===== src/rtl/unidade_controle.sv =====
// Multi-cycle control FSM sequencing fetch, pointer/operand reads, execute, store and I/O
// for the accumulator datapath; optional memory timeout drives a sticky error halt.
module unidade_controle #(
    parameter int TIMEOUT_MEM = 0,
    parameter int LARG_CONT   = 16
) (
    input  logic                 clock_i,
    input  logic                 reset_i,
    input  logic [15:0]          operacao_i,
    input  logic [3:0]           modo_i,
    input  logic                 flag_n_i,
    input  logic                 flag_z_i,
    input  logic                 mem_pronta_i,
    input  logic                 ent_valida_i,
    input  logic                 sai_pronta_i,
    output logic                 mem_req_o,
    output logic                 mem_we_o,
    output logic [1:0]           sel_end_o,
    output logic                 carga_ri_o,
    output logic                 inc_pc_o,
    output logic                 carga_pc_o,
    output logic                 sel_pc_o,
    output logic                 carga_rdm_o,
    output logic                 carga_ac_o,
    output logic [2:0]           sel_ula_o,
    output logic [1:0]           sel_b_o,
    output logic                 ent_pronta_o,
    output logic                 sai_valida_o,
    output logic                 parado_o,
    output logic                 erro_mem_o,
    output logic [LARG_CONT-1:0] n_instr_o,
    output logic [3:0]           estado_o
);

    // state    | meaning
    // BUSCA    | instruction fetch       DECOD    | decoder settles on new RI
    // PONTEIRO | indirect pointer read   OPERANDO | operand read
    // EXEC     | ALU load / jump         ESCRITA  | store AC to memory
    // ENTRADA  | wait input word         SAIDA    | wait output accept
    // PARADO   | halted until reset
    localparam logic [3:0] BUSCA    = 4'd0;
    localparam logic [3:0] DECOD    = 4'd1;
    localparam logic [3:0] PONTEIRO = 4'd2;
    localparam logic [3:0] OPERANDO = 4'd3;
    localparam logic [3:0] EXEC     = 4'd4;
    localparam logic [3:0] ESCRITA  = 4'd5;
    localparam logic [3:0] ENTRADA  = 4'd6;
    localparam logic [3:0] SAIDA    = 4'd7;
    localparam logic [3:0] PARADO   = 4'd8;

    localparam int TW = (TIMEOUT_MEM > 1) ? $clog2(TIMEOUT_MEM) : 1;
    localparam logic [TW-1:0] TMO_LAST = TW'((TIMEOUT_MEM > 0) ? TIMEOUT_MEM - 1 : 0);

    logic [3:0]           state_q, state_d;
    logic                 erro_q, erro_d;
    logic [TW-1:0]        tmr_q, tmr_d;
    logic [LARG_CONT-1:0] cnt_q, cnt_d;

    logic       mem_req_c, mem_we_c, carga_ri_c, inc_pc_c, carga_pc_c, sel_pc_c;
    logic       carga_rdm_c, carga_ac_c, ent_pronta_c, sai_valida_c, parado_c;
    logic [1:0] sel_end_c, sel_b_c;
    logic [2:0] sel_ula_c, ula_op;

    logic op_nop, op_sta, op_lda, op_add, op_sub, op_and, op_or, op_not;
    logic op_j, op_jn, op_jz, op_in, op_out, op_shr, op_shl, op_hlt;
    logic op_alu, op_jmp, op_un, m_dir, m_ind, m_im, m_sop;

    assign {op_nop, op_sta, op_lda, op_add, op_sub, op_and, op_or, op_not,
            op_j, op_jn, op_jz, op_in, op_out, op_shr, op_shl, op_hlt} = operacao_i;
    assign {m_dir, m_ind, m_im, m_sop} = modo_i;
    assign op_alu = op_add | op_sub | op_and | op_or;
    assign op_jmp = op_j | op_jn | op_jz;
    assign op_un  = op_not | op_shr | op_shl;

    always_comb begin
        ula_op = 3'd0;
        if (op_add)      ula_op = 3'd1;
        else if (op_sub) ula_op = 3'd2;
        else if (op_and) ula_op = 3'd3;
        else if (op_or)  ula_op = 3'd4;
        else if (op_not) ula_op = 3'd5;
        else if (op_shr) ula_op = 3'd6;
        else if (op_shl) ula_op = 3'd7;
    end

    always_comb begin
        state_d      = state_q;
        erro_d       = erro_q;
        tmr_d        = '0;
        cnt_d        = cnt_q;
        mem_req_c    = 1'b0;
        mem_we_c     = 1'b0;
        sel_end_c    = 2'd0;
        carga_ri_c   = 1'b0;
        inc_pc_c     = 1'b0;
        carga_pc_c   = 1'b0;
        sel_pc_c     = 1'b0;
        carga_rdm_c  = 1'b0;
        carga_ac_c   = 1'b0;
        sel_ula_c    = 3'd0;
        sel_b_c      = 2'd0;
        ent_pronta_c = 1'b0;
        sai_valida_c = 1'b0;
        parado_c     = 1'b0;
        case (state_q)
            BUSCA: begin
                mem_req_c = 1'b1;
                if (mem_pronta_i) begin
                    carga_ri_c = 1'b1;
                    inc_pc_c   = 1'b1;
                    state_d    = DECOD;
                end
            end
            DECOD: begin
                if (op_hlt)                           state_d = PARADO;
                else if (op_nop || operacao_i == '0)  state_d = BUSCA;
                else if (op_un)                       state_d = EXEC;
                else if (op_in)                       state_d = ENTRADA;
                else if (op_out)                      state_d = SAIDA;
                else if (m_ind)                       state_d = PONTEIRO;
                else if (m_im)                        state_d = (op_lda | op_alu | op_jmp) ? EXEC : BUSCA;
                else if (m_dir || m_sop)              state_d = (op_lda | op_alu) ? OPERANDO :
                                                                op_sta ? ESCRITA : EXEC;
                else                                  state_d = BUSCA;
            end
            PONTEIRO: begin
                mem_req_c = 1'b1;
                sel_end_c = 2'd1;
                if (mem_pronta_i) begin
                    carga_rdm_c = 1'b1;
                    state_d     = op_jmp ? EXEC : op_sta ? ESCRITA : OPERANDO;
                end
            end
            OPERANDO: begin
                mem_req_c = 1'b1;
                sel_end_c = m_ind ? 2'd2 : 2'd1;
                if (mem_pronta_i) begin
                    carga_rdm_c = 1'b1;
                    state_d     = EXEC;
                end
            end
            EXEC: begin
                carga_ac_c = op_lda | op_alu | op_un;
                sel_ula_c  = ula_op;
                sel_b_c    = m_im ? 2'd1 : 2'd0;
                carga_pc_c = op_j | (op_jn & flag_n_i) | (op_jz & flag_z_i);
                sel_pc_c   = m_ind;
                state_d    = BUSCA;
            end
            ESCRITA: begin
                mem_req_c = 1'b1;
                mem_we_c  = 1'b1;
                sel_end_c = m_ind ? 2'd2 : 2'd1;
                if (mem_pronta_i) state_d = BUSCA;
            end
            ENTRADA: begin
                ent_pronta_c = 1'b1;
                if (ent_valida_i) begin
                    carga_ac_c = 1'b1;
                    sel_b_c    = 2'd2;
                    state_d    = BUSCA;
                end
            end
            SAIDA: begin
                sai_valida_c = 1'b1;
                if (sai_pronta_i) state_d = BUSCA;
            end
            PARADO:  parado_c = 1'b1;
            default: state_d = BUSCA;
        endcase

        // Counter runs only while a request is outstanding; the halt lands the cycle after the last wait.
        if (TIMEOUT_MEM > 0 && mem_req_c && !mem_pronta_i) begin
            if (tmr_q == TMO_LAST) begin
                state_d = PARADO;
                erro_d  = 1'b1;
            end else begin
                tmr_d = tmr_q + 1'b1;
            end
        end

        if (state_d == BUSCA && state_q != BUSCA) cnt_d = cnt_q + 1'b1;
    end

    always_ff @(posedge clock_i) begin
        if (reset_i) begin
            state_q <= BUSCA;
            erro_q  <= 1'b0;
            tmr_q   <= '0;
            cnt_q   <= '0;
        end else begin
            state_q <= state_d;
            erro_q  <= erro_d;
            tmr_q   <= tmr_d;
            cnt_q   <= cnt_d;
        end
    end

    assign mem_req_o    = mem_req_c & ~reset_i;
    assign mem_we_o     = mem_we_c & ~reset_i;
    assign sel_end_o    = reset_i ? 2'd0 : sel_end_c;
    assign carga_ri_o   = carga_ri_c & ~reset_i;
    assign inc_pc_o     = inc_pc_c & ~reset_i;
    assign carga_pc_o   = carga_pc_c & ~reset_i;
    assign sel_pc_o     = sel_pc_c & ~reset_i;
    assign carga_rdm_o  = carga_rdm_c & ~reset_i;
    assign carga_ac_o   = carga_ac_c & ~reset_i;
    assign sel_ula_o    = reset_i ? 3'd0 : sel_ula_c;
    assign sel_b_o      = reset_i ? 2'd0 : sel_b_c;
    assign ent_pronta_o = ent_pronta_c & ~reset_i;
    assign sai_valida_o = sai_valida_c & ~reset_i;
    assign parado_o     = parado_c & ~reset_i;
    assign erro_mem_o   = erro_q & ~reset_i;
    assign n_instr_o    = reset_i ? '0 : cnt_q;
    assign estado_o     = reset_i ? 4'd0 : state_q;

endmodule


===== config.mk =====
export PLATFORM = asap7
export DESIGN_NAME = unidade_controle
export DESIGN_NICKNAME = d
export VERILOG_FILES = /design/src/rtl/unidade_controle.sv
export SDC_FILE = /design/constraint.sdc
export NUM_CORES = 1
export LEC_CHECK = 0
export BUFFER_PORTS_ARGS = -buffer_cell BUFx2_ASAP7_75t_R
export CAP_MARGIN = 20
export CORE_MARGIN = 1
export CORE_UTILIZATION = 30
export CORNER = WC
export CTS_CLUSTER_DIAMETER = 20
export DETAILED_ROUTE_END_ITERATION = 10
export GPL_ROUTABILITY_DRIVEN = 0
export SLEW_MARGIN = 25
export SYNTH_ARGS = -nofsm -noshare
export SYNTH_HDL_FRONTEND = slang
export SYNTH_SLANG_ARGS = --single-unit

===== constraint.sdc =====
# times in ps, capacitances in fF
create_clock -name clock_i -period 1572 [get_ports clock_i]
set_input_delay 0 -clock clock_i [delete_from_list [all_inputs] [get_ports clock_i]]
set_output_delay 0 -clock clock_i [all_outputs]
set_load 5 [all_outputs]

* Word level (Yosys, flattened, before mapping)
Index checks and enable logic that the tools add are counted.
** Cells by class
- Add/subtract/negate cells :: 1
- Equal/unequal tests :: 8
- Muxes and demuxes :: 50
- Bitwise operators :: 25
- Reduce and logical (&&, ||, !) cells :: 10
** Operator list (count)
- $mux W3 :: 20
- $mux W4 :: 8
- $pmux W4 S8 :: 1
- $add A16 B1 Y16 const B :: 1
- $eq A4 B3 Y1 const B :: 4
- $logic_not A16 Y1 :: 1
- $mux W16 :: 1
- $mux W1 :: 13
- $and A1 B1 Y1 :: 12
- $or A1 B1 Y1 :: 12
- $eq A4 B2 Y1 const B :: 2
- $logic_not A4 Y1 :: 2
- $mux W2 :: 4
- $pmux W2 S2 :: 2
- $eq A4 B1 Y1 const B :: 1
- $eq A4 B4 Y1 const B :: 1
- $reduce_bool A4 Y1 :: 1
- $reduce_or A2 Y1 :: 2
- $reduce_or A4 Y1 :: 1
- $logic_or A1 B1 Y1 :: 2
- $pmux W1 S2 :: 1
- $logic_and A1 B1 Y1 :: 1
- $not A1 Y1 :: 1
** Storage, ports and cells
- Word-level logic and storage cells :: 96
- Register bits after elaboration :: 20
- Input bits :: 27
- Output and inout port bits :: 39

* Logic depth before layout (Yosys ltp)
Gate-level depths: netlist of the first run.
- Word-level depth :: 16
- Depth in mapped cells :: 11
- Depth with buffers taken out :: 7

* Worst setup path before layout of the first run
OpenSTA, ideal clock, no wires.
- Path kind :: register to register
- Start :: register state_q[0]
- End :: register cnt_q[4]
- Path slack :: 1046.7 ps
- Data arrival time :: 497.7 ps
- Cell stages (with the launch flop) :: 11
- Clock period less this slack :: 525.3 ps
- Path buffers :: 3
- Setup time :: 27.6 ps
- Required time :: 1544.4 ps
- Path through :: DFFHQNx1 -> INVx1 -> AND2x2 -> OA211x2 -> AO221x1 -> OR3x1 -> BUFx6f -> BUFx12f -> OAI21x1 -> OA211x2 -> BUFx2
** On the way
- Cells in the longest elaborated chain, start to end :: 4
- Elaborated cells on any way between the ends :: 18
- Classes of those cells :: eq/ne (7); mux (7); reduce/logical (4)
** RTL lines
- start, declared :: RTL line 54 : logic [3:0] state_q, state_d;
- start signal, assigned :: RTL line 192 : state_q <= state_d;
- $eq A4 B4 Y1 (tied with other cells) :: RTL line 105 : case (state_q)
- $pmux W4 S8 :: RTL line 105
- $logic_not A4 Y1 :: RTL line 182 : if (state_d == BUSCA && state_q != BUSCA) cnt_d = cnt_q + 1'b1;
- $logic_and A1 B1 Y1 * :: RTL line 182
- end signal, assigned :: RTL line 195 : cnt_q <= cnt_d;
- end, declared :: RTL line 57 : logic [LARG_CONT-1:0] cnt_q, cnt_d;
Every way passes the cells marked *; elsewhere a longest branch is shown, timed or not.
A chain may end at the register's enable or synchronous reset.

* Final worst setup path of the first run
- Start :: register state_q[0]
- End :: register cnt_q[11]
The elaborated chain is that of the path after synthesis.

==> impl_metrics.yaml, run 1 <==
pwr:
  powerDensity_nw_per_um2: 774
  irDropWorstVdd_mv: 0.213
  pwr-share-comb_pct: 25.2
  power.leakage_nw: 416
  switchingPower_mw: 0.00698
  swShare_pct: 30.0
  p_int_mw: 0.0159
  pwr-share-clk_pct: 21.5
  p_seq_share_pct: 53.3
timing:
  setup_violations: 0
  rsz0062_at_grt: "no"
  period_needed_ps: 651
  fin_worst_skew_ps: 6.95
  max_clock_freq_mhz: 1540
  relSlewSlack_pct: 36.9
  fin_tns_setup_ps: 0
  fin_crit_sh_pct: 41.4
  drv_slew: 0
  finalHoldViolations: 0
  worst_slew_pin_slew_ps: 202
global_routing:
  grt_max_degree: 26
  grtUsageTotal_pct: 5.36
  grt.overflow.total: 0
  grt_pass1_wl_um: 901
  first_global_vias: 2060
worst_setup_path:
  endpoint_kind: "flop"
  r2r_cells: 8
  critPathMaxStageDelay_ps: 151
  timing.rr.start: "state_q[0]"
  path_cells: "INVx1 > AND2x2 > OA211x2 > AO221x1 > OR3x1 > BUFx2 > OR4x1 > AO21x2"
  r2r_setup_slack_ps: 921
  worstReg2RegEnd: "cnt_q[11]"
  crit_type: "flop to flop"
  slowest_stage: "DFFHQNx1"
  critPathCapture: "cnt_q[11]"
  path_max_fanout: 25
  worstPathArrival_ps: 725
  critPathLaunch: "state_q[0]"
  worstPathRequired_ps: 1647
  start_kind: "flop"
hold_path:
  hold_class: "primary input to flop"
synth:
  synth_comb_area_leader: "simple AND/OR/NAND/NOR gates"
  synth_xor_area_share_pct: 0.638
  ys_seq_elements: 20
  avgSynthCellArea_um2: 0.107
  synth_compound_area_share_pct: 23.5
  synth_nets: 261
  yosys_warnings: 1
  yosysUniqueCellTypes: 28
  netlist_instances: 234
  synth_area_um2: 25.2
  synth_fa_ha_area_share_pct: 0
  synth-simple-area-share_pct: 39.9
  ys_seq_area_share_pct: 23.2
cts:
  h-tree-depth: 1
  cts_buffer_depth: 2
  root_buffer: "BUFx2"
  postCtsHoldBufs: 0
  clock_latency_ps: 68
  cts_tree: "built"
  clock_sinks: 20
  clk_pin_slew_ps: 53
  cts_setup_buffers: 0
  cts_resized: 0
  cts_buffers: 3
route:
  route.detailed.drc: 0
  wl_m3_um: 242
  viasPerCell: 6.19
  drt-m2-wl_um: 222
  routed_wl_um: 547
  highest_layer: "M5"
  vias: 2130
  avgRoutedWirePerCell_um: 1.59
  first_pass_iters: 4
  wl_m4_um: 59
  ant_nets: 0
  drtIter0Drc: 28
status:
  status: "finished clean"
finish:
  n_antenna_cell: 0
  final_common_cell: "BUFx2"
  areaGrowthSynthToFinish_pct: 19.6
  final_core_util_pct: 37.0
  n_fill_cell: 441
  layout_common_cells: "BUFx2, NOR2x1, INVx1, DFFHQNx1, OR3x1"
  drive_gt1_share_pct: 39.6
  nets: 307
die:
  die_area_um2: 124
  die_h_um: 11.2
  rows: 33
  io_pins: 66
  core_area_um2: 81.3
  start_util_pct: 30.9
  die_w_um: 11.2
job:
  drv_cap: 0
placement:
  portBuffers: 64
  place_hpwl_um: 437
-- metal layers --
metal	vias up	global-route usage [%]
M6	0	0
M4	27	2.81
M1	900	-
M2	1096	11.7
M5	0	1.66
M3	107	10.0
M7	-	0
-- power by group through the flow --
stage,Combinational [mW],Sequential [mW],Clock [mW]
3_5_place_dp,0.00577,0.0129,0
3_3_place_gp,0.00575,0.0129,0
6_report,0.00587,0.0124,0.00500
2_1_floorplan,0.00470,0.0126,0
4_1_cts,0.00577,0.0124,0.00514
5_1_grt,0.00617,0.0124,0.00543
-- worst max-delay path, delay by kind of cell (launching register included) --
kind | cells | cell delay, ps
compound gates | 3 | 164
buf+inv | 2 | 161
flops | 1 | 151
simple gates | 3 | 175
-- flip-flops by register name (all words and copies together) (netlist names) --
register and flops:
cnt_q 16, state_q 4
-- final cells by class --
cell class	count	area, µm²	share of cell area [%]
multi-input cells	164	16.1	53.5
flip-flops and latches	20	5.83	19.4
repair buffers	67	4.97	16.5
well taps	66	1.92	6.40
inverters	23	1.01	3.34
clock buffers	3	0.219	0.727
tie cells	1	0.0437	0.145
-- per-stage QoR --
step                      cells  worst slack (ps)  power [mW]  instance area (µm²)  hold WS, ps
final                       344               921      0.0233                 30.1         8.17
after floorplan             234              1047      0.0173                 25.2         31.5
after global placement      339               931      0.0187                 29.6         93.2
after CTS                   342               922      0.0233                 29.9         9.01
after detailed placement    339               928      0.0187                 29.6         93.1
after global routing        344               903      0.0240                 30.1         10.2
-- kinds of logic after synthesis --
kind of cell | after synthesis
other cells | 1
flops | 20
compound gates | 55
xor+xnor | 1
buf+inv | 49
simple gates | 108
-- cell usage after synthesis --
master	number	area share, %
NOR2x1	31	11
BUFx2	23	6.7
INVx1	23	4.0
DFFHQNx1	20	23
OR3x1	18	6.3
AND3x1	16	5.6
AO21x1	16	5.6
OAI21x1	13	6.0
AND2x2	12	4.2
OA211x2	12	5.6
OR4x1	8	3.2
AND5x1	7	3.2
OA21x2	7	2.8
OR2x2	7	2.4
AND4x1	4	1.6
AO221x1	2	1.2
AOI21x1	2	0.93
NOR3x1	2	1.3
OR5x1	2	0.93
AO21x2	1	0.41
AO22x1	1	0.52
AO32x1	1	0.46
BUFx12f	1	1.0
BUFx3	1	0.35
BUFx6f	1	0.58
NAND2x1	1	0.35
TIELOx1	1	0.17
XOR2x2	1	0.64
-- how the worst min path moves through the flow --
stage | startpoint | endpoint | slack [ps] | cells after the start
after floorplan | reset_i | estado_o[3] | 31 | 1
after global placement | ent_valida_i | sel_b_o[1] | 93 | 3
after detailed placement | ent_valida_i | sel_b_o[1] | 93 | 3
after CTS | operacao_i[0] | state_q[3] | 9 | 4
after global routing | operacao_i[0] | state_q[3] | 10 | 4
final | operacao_i[0] | state_q[3] | 8 | 4
Note: power is estimated with default switching activity, not from simulation.
==> run 2, diff against run 1 <==
- ABC_AREA: not set -> 1
- clock period: 1572 -> 674 ps (I/O delays scaled with it)
==> run 2 against run 1 <==
  * Non-clock buffer count grew 2
  * Sequential power rose by 140%
  * Clock power grew to 2.7 times the previous value
  * Die area up 25%
  * Sequential share of layout area fell by 4.3 points
  * Maximum frequency increased by 17%
  * Flip-flop and latch count did not move
  * Critical endpoint unchanged
  * Wire length increased by 18%
==> impl_metrics.yaml, run 2 <==
status:
  status: "finished clean"
synth:
  synth_area_leaders: "DFFHQNx1, NOR2x1, AOI21x1"
  netlist_instances: 288
  synth_top_area_cell: "DFFHQNx1"
  synth_top_area_share_pct: 17.7
  yosysUniqueCellTypes: 29
  ys_seq_area_share_pct: 17.7
  synth_area_um2: 32.9
  async_reset_ff_share_pct: 0
  yosys_warnings: 1
  avgSynthCellArea_um2: 0.114
  synthTopCellsByCount: "NOR2x1, INVx1, AOI21x1"
  synth-main-ff-cell: "DFFHQNx1"
  ys_seq_elements: 20
  synth_nets: 315
  synth.most_common_cell: "NOR2x1"
finish:
  layout_common_cells: "BUFx2, NOR2x1, INVx1, AOI21x1"
  final_cells: 423
  n_fill_cell: 545
  regMostFlops: "cnt_q"
  final_common_cell: "BUFx2"
  areaGrowthSynthToFinish_pct: 17.6
  largest_reg_flops: 16
  drive_gt1_share_pct: 36.3
  nets: 375
  multiInputGateArea_um2: 23.3
  n_antenna_cell: 0
  top_regs: "cnt_q x16, state_q x4"
  regArea_um2: 5.83
timing:
  max_clock_freq_mhz: 1800
  relSlewSlack_pct: 33.1
  rsz0062_at_grt: "no"
  setup_violations: 0
  fin_crit_sh_pct: 82.5
  worst_slew_pin_slew_ps: 214
  finalHoldViolations: 0
  period_needed_ps: 556
  fin_worst_skew_ps: 8.59
  fin_tns_setup_ps: 0
  drv_slew: 0
worst_setup_path:
  endpoint_kind: "flop"
  start_kind: "flop"
  crit_buf_inv: 1
  path_delay_family: "simple AND/OR/NAND/NOR gates"
  worstPathArrival_ps: 604
  timing.rr.start: "state_q[0]"
  crit_type: "flop to flop"
  r2r_setup_slack_ps: 118
  worstPathRequired_ps: 722
  r2r_cells: 10
  slowest_stage: "DFFHQNx1"
  critPathLaunch: "state_q[0]"
  path_cells: "INVx4 > NAND2x2 > NOR2x1 > NAND3x1 > NOR2x1 > NAND2x1 > NAND3x1 > NOR3x2 > NAND2x1 > AOI21x1"
  worstReg2RegEnd: "cnt_q[11]"
  path_max_fanout: 16
  critPathMaxStageDelay_ps: 143
cts:
  clock_sinks: 20
  cts_buffers: 3
  clock_latency_ps: 74
  h-tree-depth: 1
  clk_pin_slew_ps: 63
  cts_tree: "built"
  cts_setup_buffers: 0
  cts_buffer_depth: 2
  root_buffer: "BUFx2"
placement:
  placedCellCount: 416
  portBuffers: 64
  place_hpwl_um: 540
pwr:
  swShare_pct: 38.4
  pwr-share-clk_pct: 21.4
  power.leakage_nw: 480
  powerDensity_nw_per_um2: 1660
  pwr-share-comb_pct: 33.2
  p_seq_share_pct: 45.4
  irDropWorstVdd_mv: 0.695
  p_int_mw: 0.0391
  switchingPower_mw: 0.0247
job:
  drv_cap: 0
die:
  die_h_um: 12.5
  die_w_um: 12.5
  start_util_pct: 30.8
  rows: 38
  io_pins: 66
  core_area_um2: 107
  die_area_um2: 156
route:
  drtIter0Drc: 42
  routed_wl_um: 646
  avgRoutedWirePerCell_um: 1.53
  first_pass_iters: 2
  viasPerCell: 5.60
  ant_nets: 0
  highest_layer: "M5"
  drt-m2-wl_um: 273
  route.detailed.drc: 0
  wl_m4_um: 82
  wl_m3_um: 278
  vias: 2368
global_routing:
  grt.overflow.total: 0
  first_global_vias: 2365
  grtUsageTotal_pct: 5.25
  grt_pass1_wl_mm: 1.07
  grt_max_degree: 22
hold_path:
  hp-start: "operacao_i[15]"
  hold_class: "primary input to flop"
  hold_path_end: "state_q[1]"
  whs_path_depth: 5
==> run 2: per-layer routing <==
| layer | vias up | GRT usage (%) |
|---|---|---|
| M2 | 1210 | 11.8 |
| M3 | 118 | 9.83 |
| M1 | 1023 | - |
| M5 | 0 | 1.00 |
| M7 | - | 0 |
| M4 | 17 | 3.14 |
| M6 | 0 | 0 |
==> run 2: through the flow <==
stage	util (%)	hold slack, ps	total power [mW]	cell area [µm²]	setup slack, ps
4_1_cts	36.2	7.23	0.0646	38.7	112
5_1_grt	36.2	5.05	0.0665	38.7	89.1
6_report	36.2	3.68	0.0642	38.7	118
3_5_place_dp	35.7	74.4	0.0516	38.2	127
3_3_place_gp	35.7	73.5	0.0516	38.2	131
2_1_floorplan	-	39.3	0.0485	32.9	191
==> run 2: worst register-to-register path: stages (launching register included) <==
cell,delay (ps)
DFFHQNx1,143
INVx4,33
NAND2x2,24
NOR2x1,31
NAND3x1,38
NOR2x1,28
NAND2x1,34
NAND3x1,32
NOR3x2,107
NAND2x1,36
AOI21x1,23
==> run 2: layout make-up <==
class / count / share of cell area [%]
Clock buffer: 3 / 0.565
Clock inverter: 1 / 0.188
Sequential cell: 20 / 15.1
Timing Repair Buffer: 69 / 13.0
Tie cell: 1 / 0.113
Inverter: 42 / 5.05
Multi-Input combinational cell: 211 / 60.3
Tap cell: 76 / 5.73
==> run 2: repair_timing <==
action / 4_1_cts / 5_1_grt
endpoints found under the hold margin: 12 / 0
endpoints found under the setup margin: 0 / 0
resized for setup: 0 / 0
hold buffers: 3 / 0
==> run 2: how the worst max path moves through the flow <==
stage / end / slack, ps / depth (start not counted)
finish: cnt_q[11] / 118 / 10
global route: cnt_q[11] / 89 / 10
CTS: cnt_q[9] / 112 / 10
detailed placement: cnt_q[9] / 127 / 10
global placement: cnt_q[8] / 131 / 10
floorplan: cnt_q[12] / 191 / 12
==> run 2: cell families (layout without fill, tap and decap cells) <==
group / Yosys count / in the layout / synth area share (%)
buffers and inverters: 56 / 115 / 11.2
AOI/OAI and AO/OA: 62 / 62 / 21.4
xor gates and xnor gates: 10 / 10 / 4.87
and+or+nand+nor: 139 / 139 / 44.7
other: 1 / 1 / 0.133
DFF: 20 / 20 / 17.7
==> run 2: power groups by stage <==
stage	registers [mW]	logic [mW]	clock network [mW]
floorplan	0.0297	0.0188	0
global placement	0.0304	0.0212	0
detailed placement	0.0304	0.0212	0
CTS	0.0292	0.0215	0.0139
global route	0.0293	0.0224	0.0148
finish	0.0292	0.0213	0.0137
==> run 3, diff against run 2 <==
- clock period: 674 -> 574 ps (I/O delays scaled with it)
==> run 3 against run 2 <==
  * Global-route usage grew 0.21 points
  * Critical path depth stayed put
  * Die area unchanged
  * Power is 20% higher
  * First-iteration DRC count down 7.1%
  * Core utilization increased by 0.95 points
  * Via count increased by 5.2%
  * Count of clock-buffer cells in the layout unchanged
  * Non-clock buffer count up 7
  * Combinational power is 29% higher
  * Largest power group unchanged
==> impl_metrics.yaml, run 3 (synthesis results as in run 2) <==
status:
  status: "finished clean"
worst_setup_path:
  critPathMaxStageDelay_ps: 146
  path_max_fanout: 17
  endpoint_kind: "flop"
  worstPathRequired_ps: 625
  path_depth: 10
  timing.rr.start: "state_q[1]"
  crit_type: "flop to flop"
  slowest_stage: "DFFHQNx1"
  start_kind: "flop"
  path_cells: "INVx2 > NOR2x1 > AO21x1 > OAI21x1 > NAND2x1 > NOR2x1 > OAI21x1 > BUFx2 > OAI21x1 > AOI21x1"
  cp_common_cell: "OAI21x1"
  critPathLaunch: "state_q[1]"
  worstPathArrival_ps: 594
  crit_buf_inv: 2
  path_delay_family: "compound AO/OA/AOI/OAI gates"
  r2r_cells: 10
job:
  drv_cap: 0
die:
  rows: 38
  core_area_um2: 107
  die_w_um: 12.5
  io_pins: 66
  die_area_um2: 156
  die_h_um: 12.5
  start_util_pct: 30.8
hold_path:
  hold_class: "primary input to flop"
  whs_path_depth: 5
  hp-start: "operacao_i[15]"
route:
  ant_nets: 0
  drtIter0Drc: 39
  avgRoutedWirePerCell_um: 1.55
  first_pass_iters: 2
  highest_layer: "M5"
  wl_m4_um: 75
  route.detailed.drc: 0
  vias: 2492
  wl_m3_um: 293
  drt-m2-wl_um: 279
  viasPerCell: 5.80
  routed_wl_um: 665
cts:
  postCtsHoldBufs: 4
  root_buffer: "BUFx2"
  h-tree-depth: 1
  cts_buffer_depth: 2
  clock_sinks: 20
  cts_tree: "built"
  cts_resized: 0
  cts_buffers: 3
  cts_setup_buffers: 0
  clock_latency_ps: 72
  clk_pin_slew_ps: 60
timing:
  relSlewSlack_pct: 49.2
  max_clock_freq_mhz: 1840
  finalHoldViolations: 0
  worst_slew_pin_slew_ps: 163
  drv_slew: 0
  period_needed_ps: 543
  setup_ws_ps: 31.0
  fin_tns_setup_ps: 0
  setup_violations: 0
  rsz0062_at_grt: "no"
  fin_worst_skew_ps: 7.03
  fin_crit_sh_pct: 94.6
pwr:
  powerDensity_nw_per_um2: 1940
  power.leakage_nw: 506
  irDropWorstVdd_mv: 0.729
finish:
  final_common_cell: "BUFx2"
  top_regs: "cnt_q x16, state_q x4"
  layout_common_cells: "BUFx2, NOR2x1, INVx1, AOI21x1"
  n_fill_cell: 540
  nets: 382
  areaGrowthSynthToFinish_pct: 20.7
  drive_gt1_share_pct: 37.6
  regMostFlops: "cnt_q"
  largest_reg_flops: 16
  n_antenna_cell: 0
placement:
  portBuffers: 64
  dp_slack_ps: 41.6
  place_hpwl_um: 549
global_routing:
  grtUsageTotal_pct: 5.47
  grt.overflow.total: 0
  first_global_vias: 2418
  grt_max_degree: 38
  grt_pass1_wl_mm: 1.11
-- run 3: cell types whose count changed in the layout (fill, tap and decap cells not counted) --
cell / change
BUFx2: +2
BUFx6f: +2
BUFx12: +1
BUFx12f: +1
BUFx3: +1
-- run 3: worst reg2reg max path, stage by stage (launching register included) --
cell and delay [ps]:
DFFHQNx1 146, INVx2 35, NOR2x1 40, AO21x1 51, OAI21x1 23, NAND2x1 22
NOR2x1 20, OAI21x1 23, BUFx2 104, OAI21x1 38, AOI21x1 21
-- run 3: report_power, final --
group	internal [mW]	switching, mW	total (mW)	leakage, nW
Clock	0.00485	0.0109	0.0158	3.89
Sequential	0.0329	0.00100	0.0339	50.8
Combinational	0.00969	0.0172	0.0274	451
-- run 3: final cells by class --
class	count	area (µm²)	area share, %
Timing Repair Buffer	76	6.05	15.2
Sequential cell	20	5.83	14.7
Inverter	42	1.95	4.92
Tap cell	76	2.22	5.58
Clock buffer	3	0.219	0.550
Tie cell	1	0.0437	0.110
Clock inverter	1	0.0729	0.183
Multi-Input combinational cell	211	23.3	58.8
-- run 3: layer usage --
metal	vias up	global-route usage (%)
M1	1037	-
M2	1312	12.8
M3	126	9.97
M4	17	2.96
M5	0	1.08
M6	0	0
M7	-	0
-- run 3: worst paths after layout --
path	end	slack, ps
setup / recovery	cnt_q[13]	31
hold reg to reg	cnt_q[14]	114
setup reg to reg	cnt_q[13]	31
hold / removal	state_q[1]	5
-- run 3: stage by stage --
step / instances / area, µm² / hold slack, ps / total power, mW / util [%]
after floorplan: 288 / 32.9 / 39.3 / 0.0569 / -
final: 430 / 39.7 / 4.52 / 0.0771 / 37.2
after CTS: 427 / 39.2 / 3.32 / 0.0771 / 36.6
after global placement: 419 / 38.6 / 71.0 / 0.0616 / 36.1
after detailed placement: 419 / 38.6 / 72.9 / 0.0617 / 36.1
after global routing: 430 / 39.7 / 0.940 / 0.0801 / 37.2
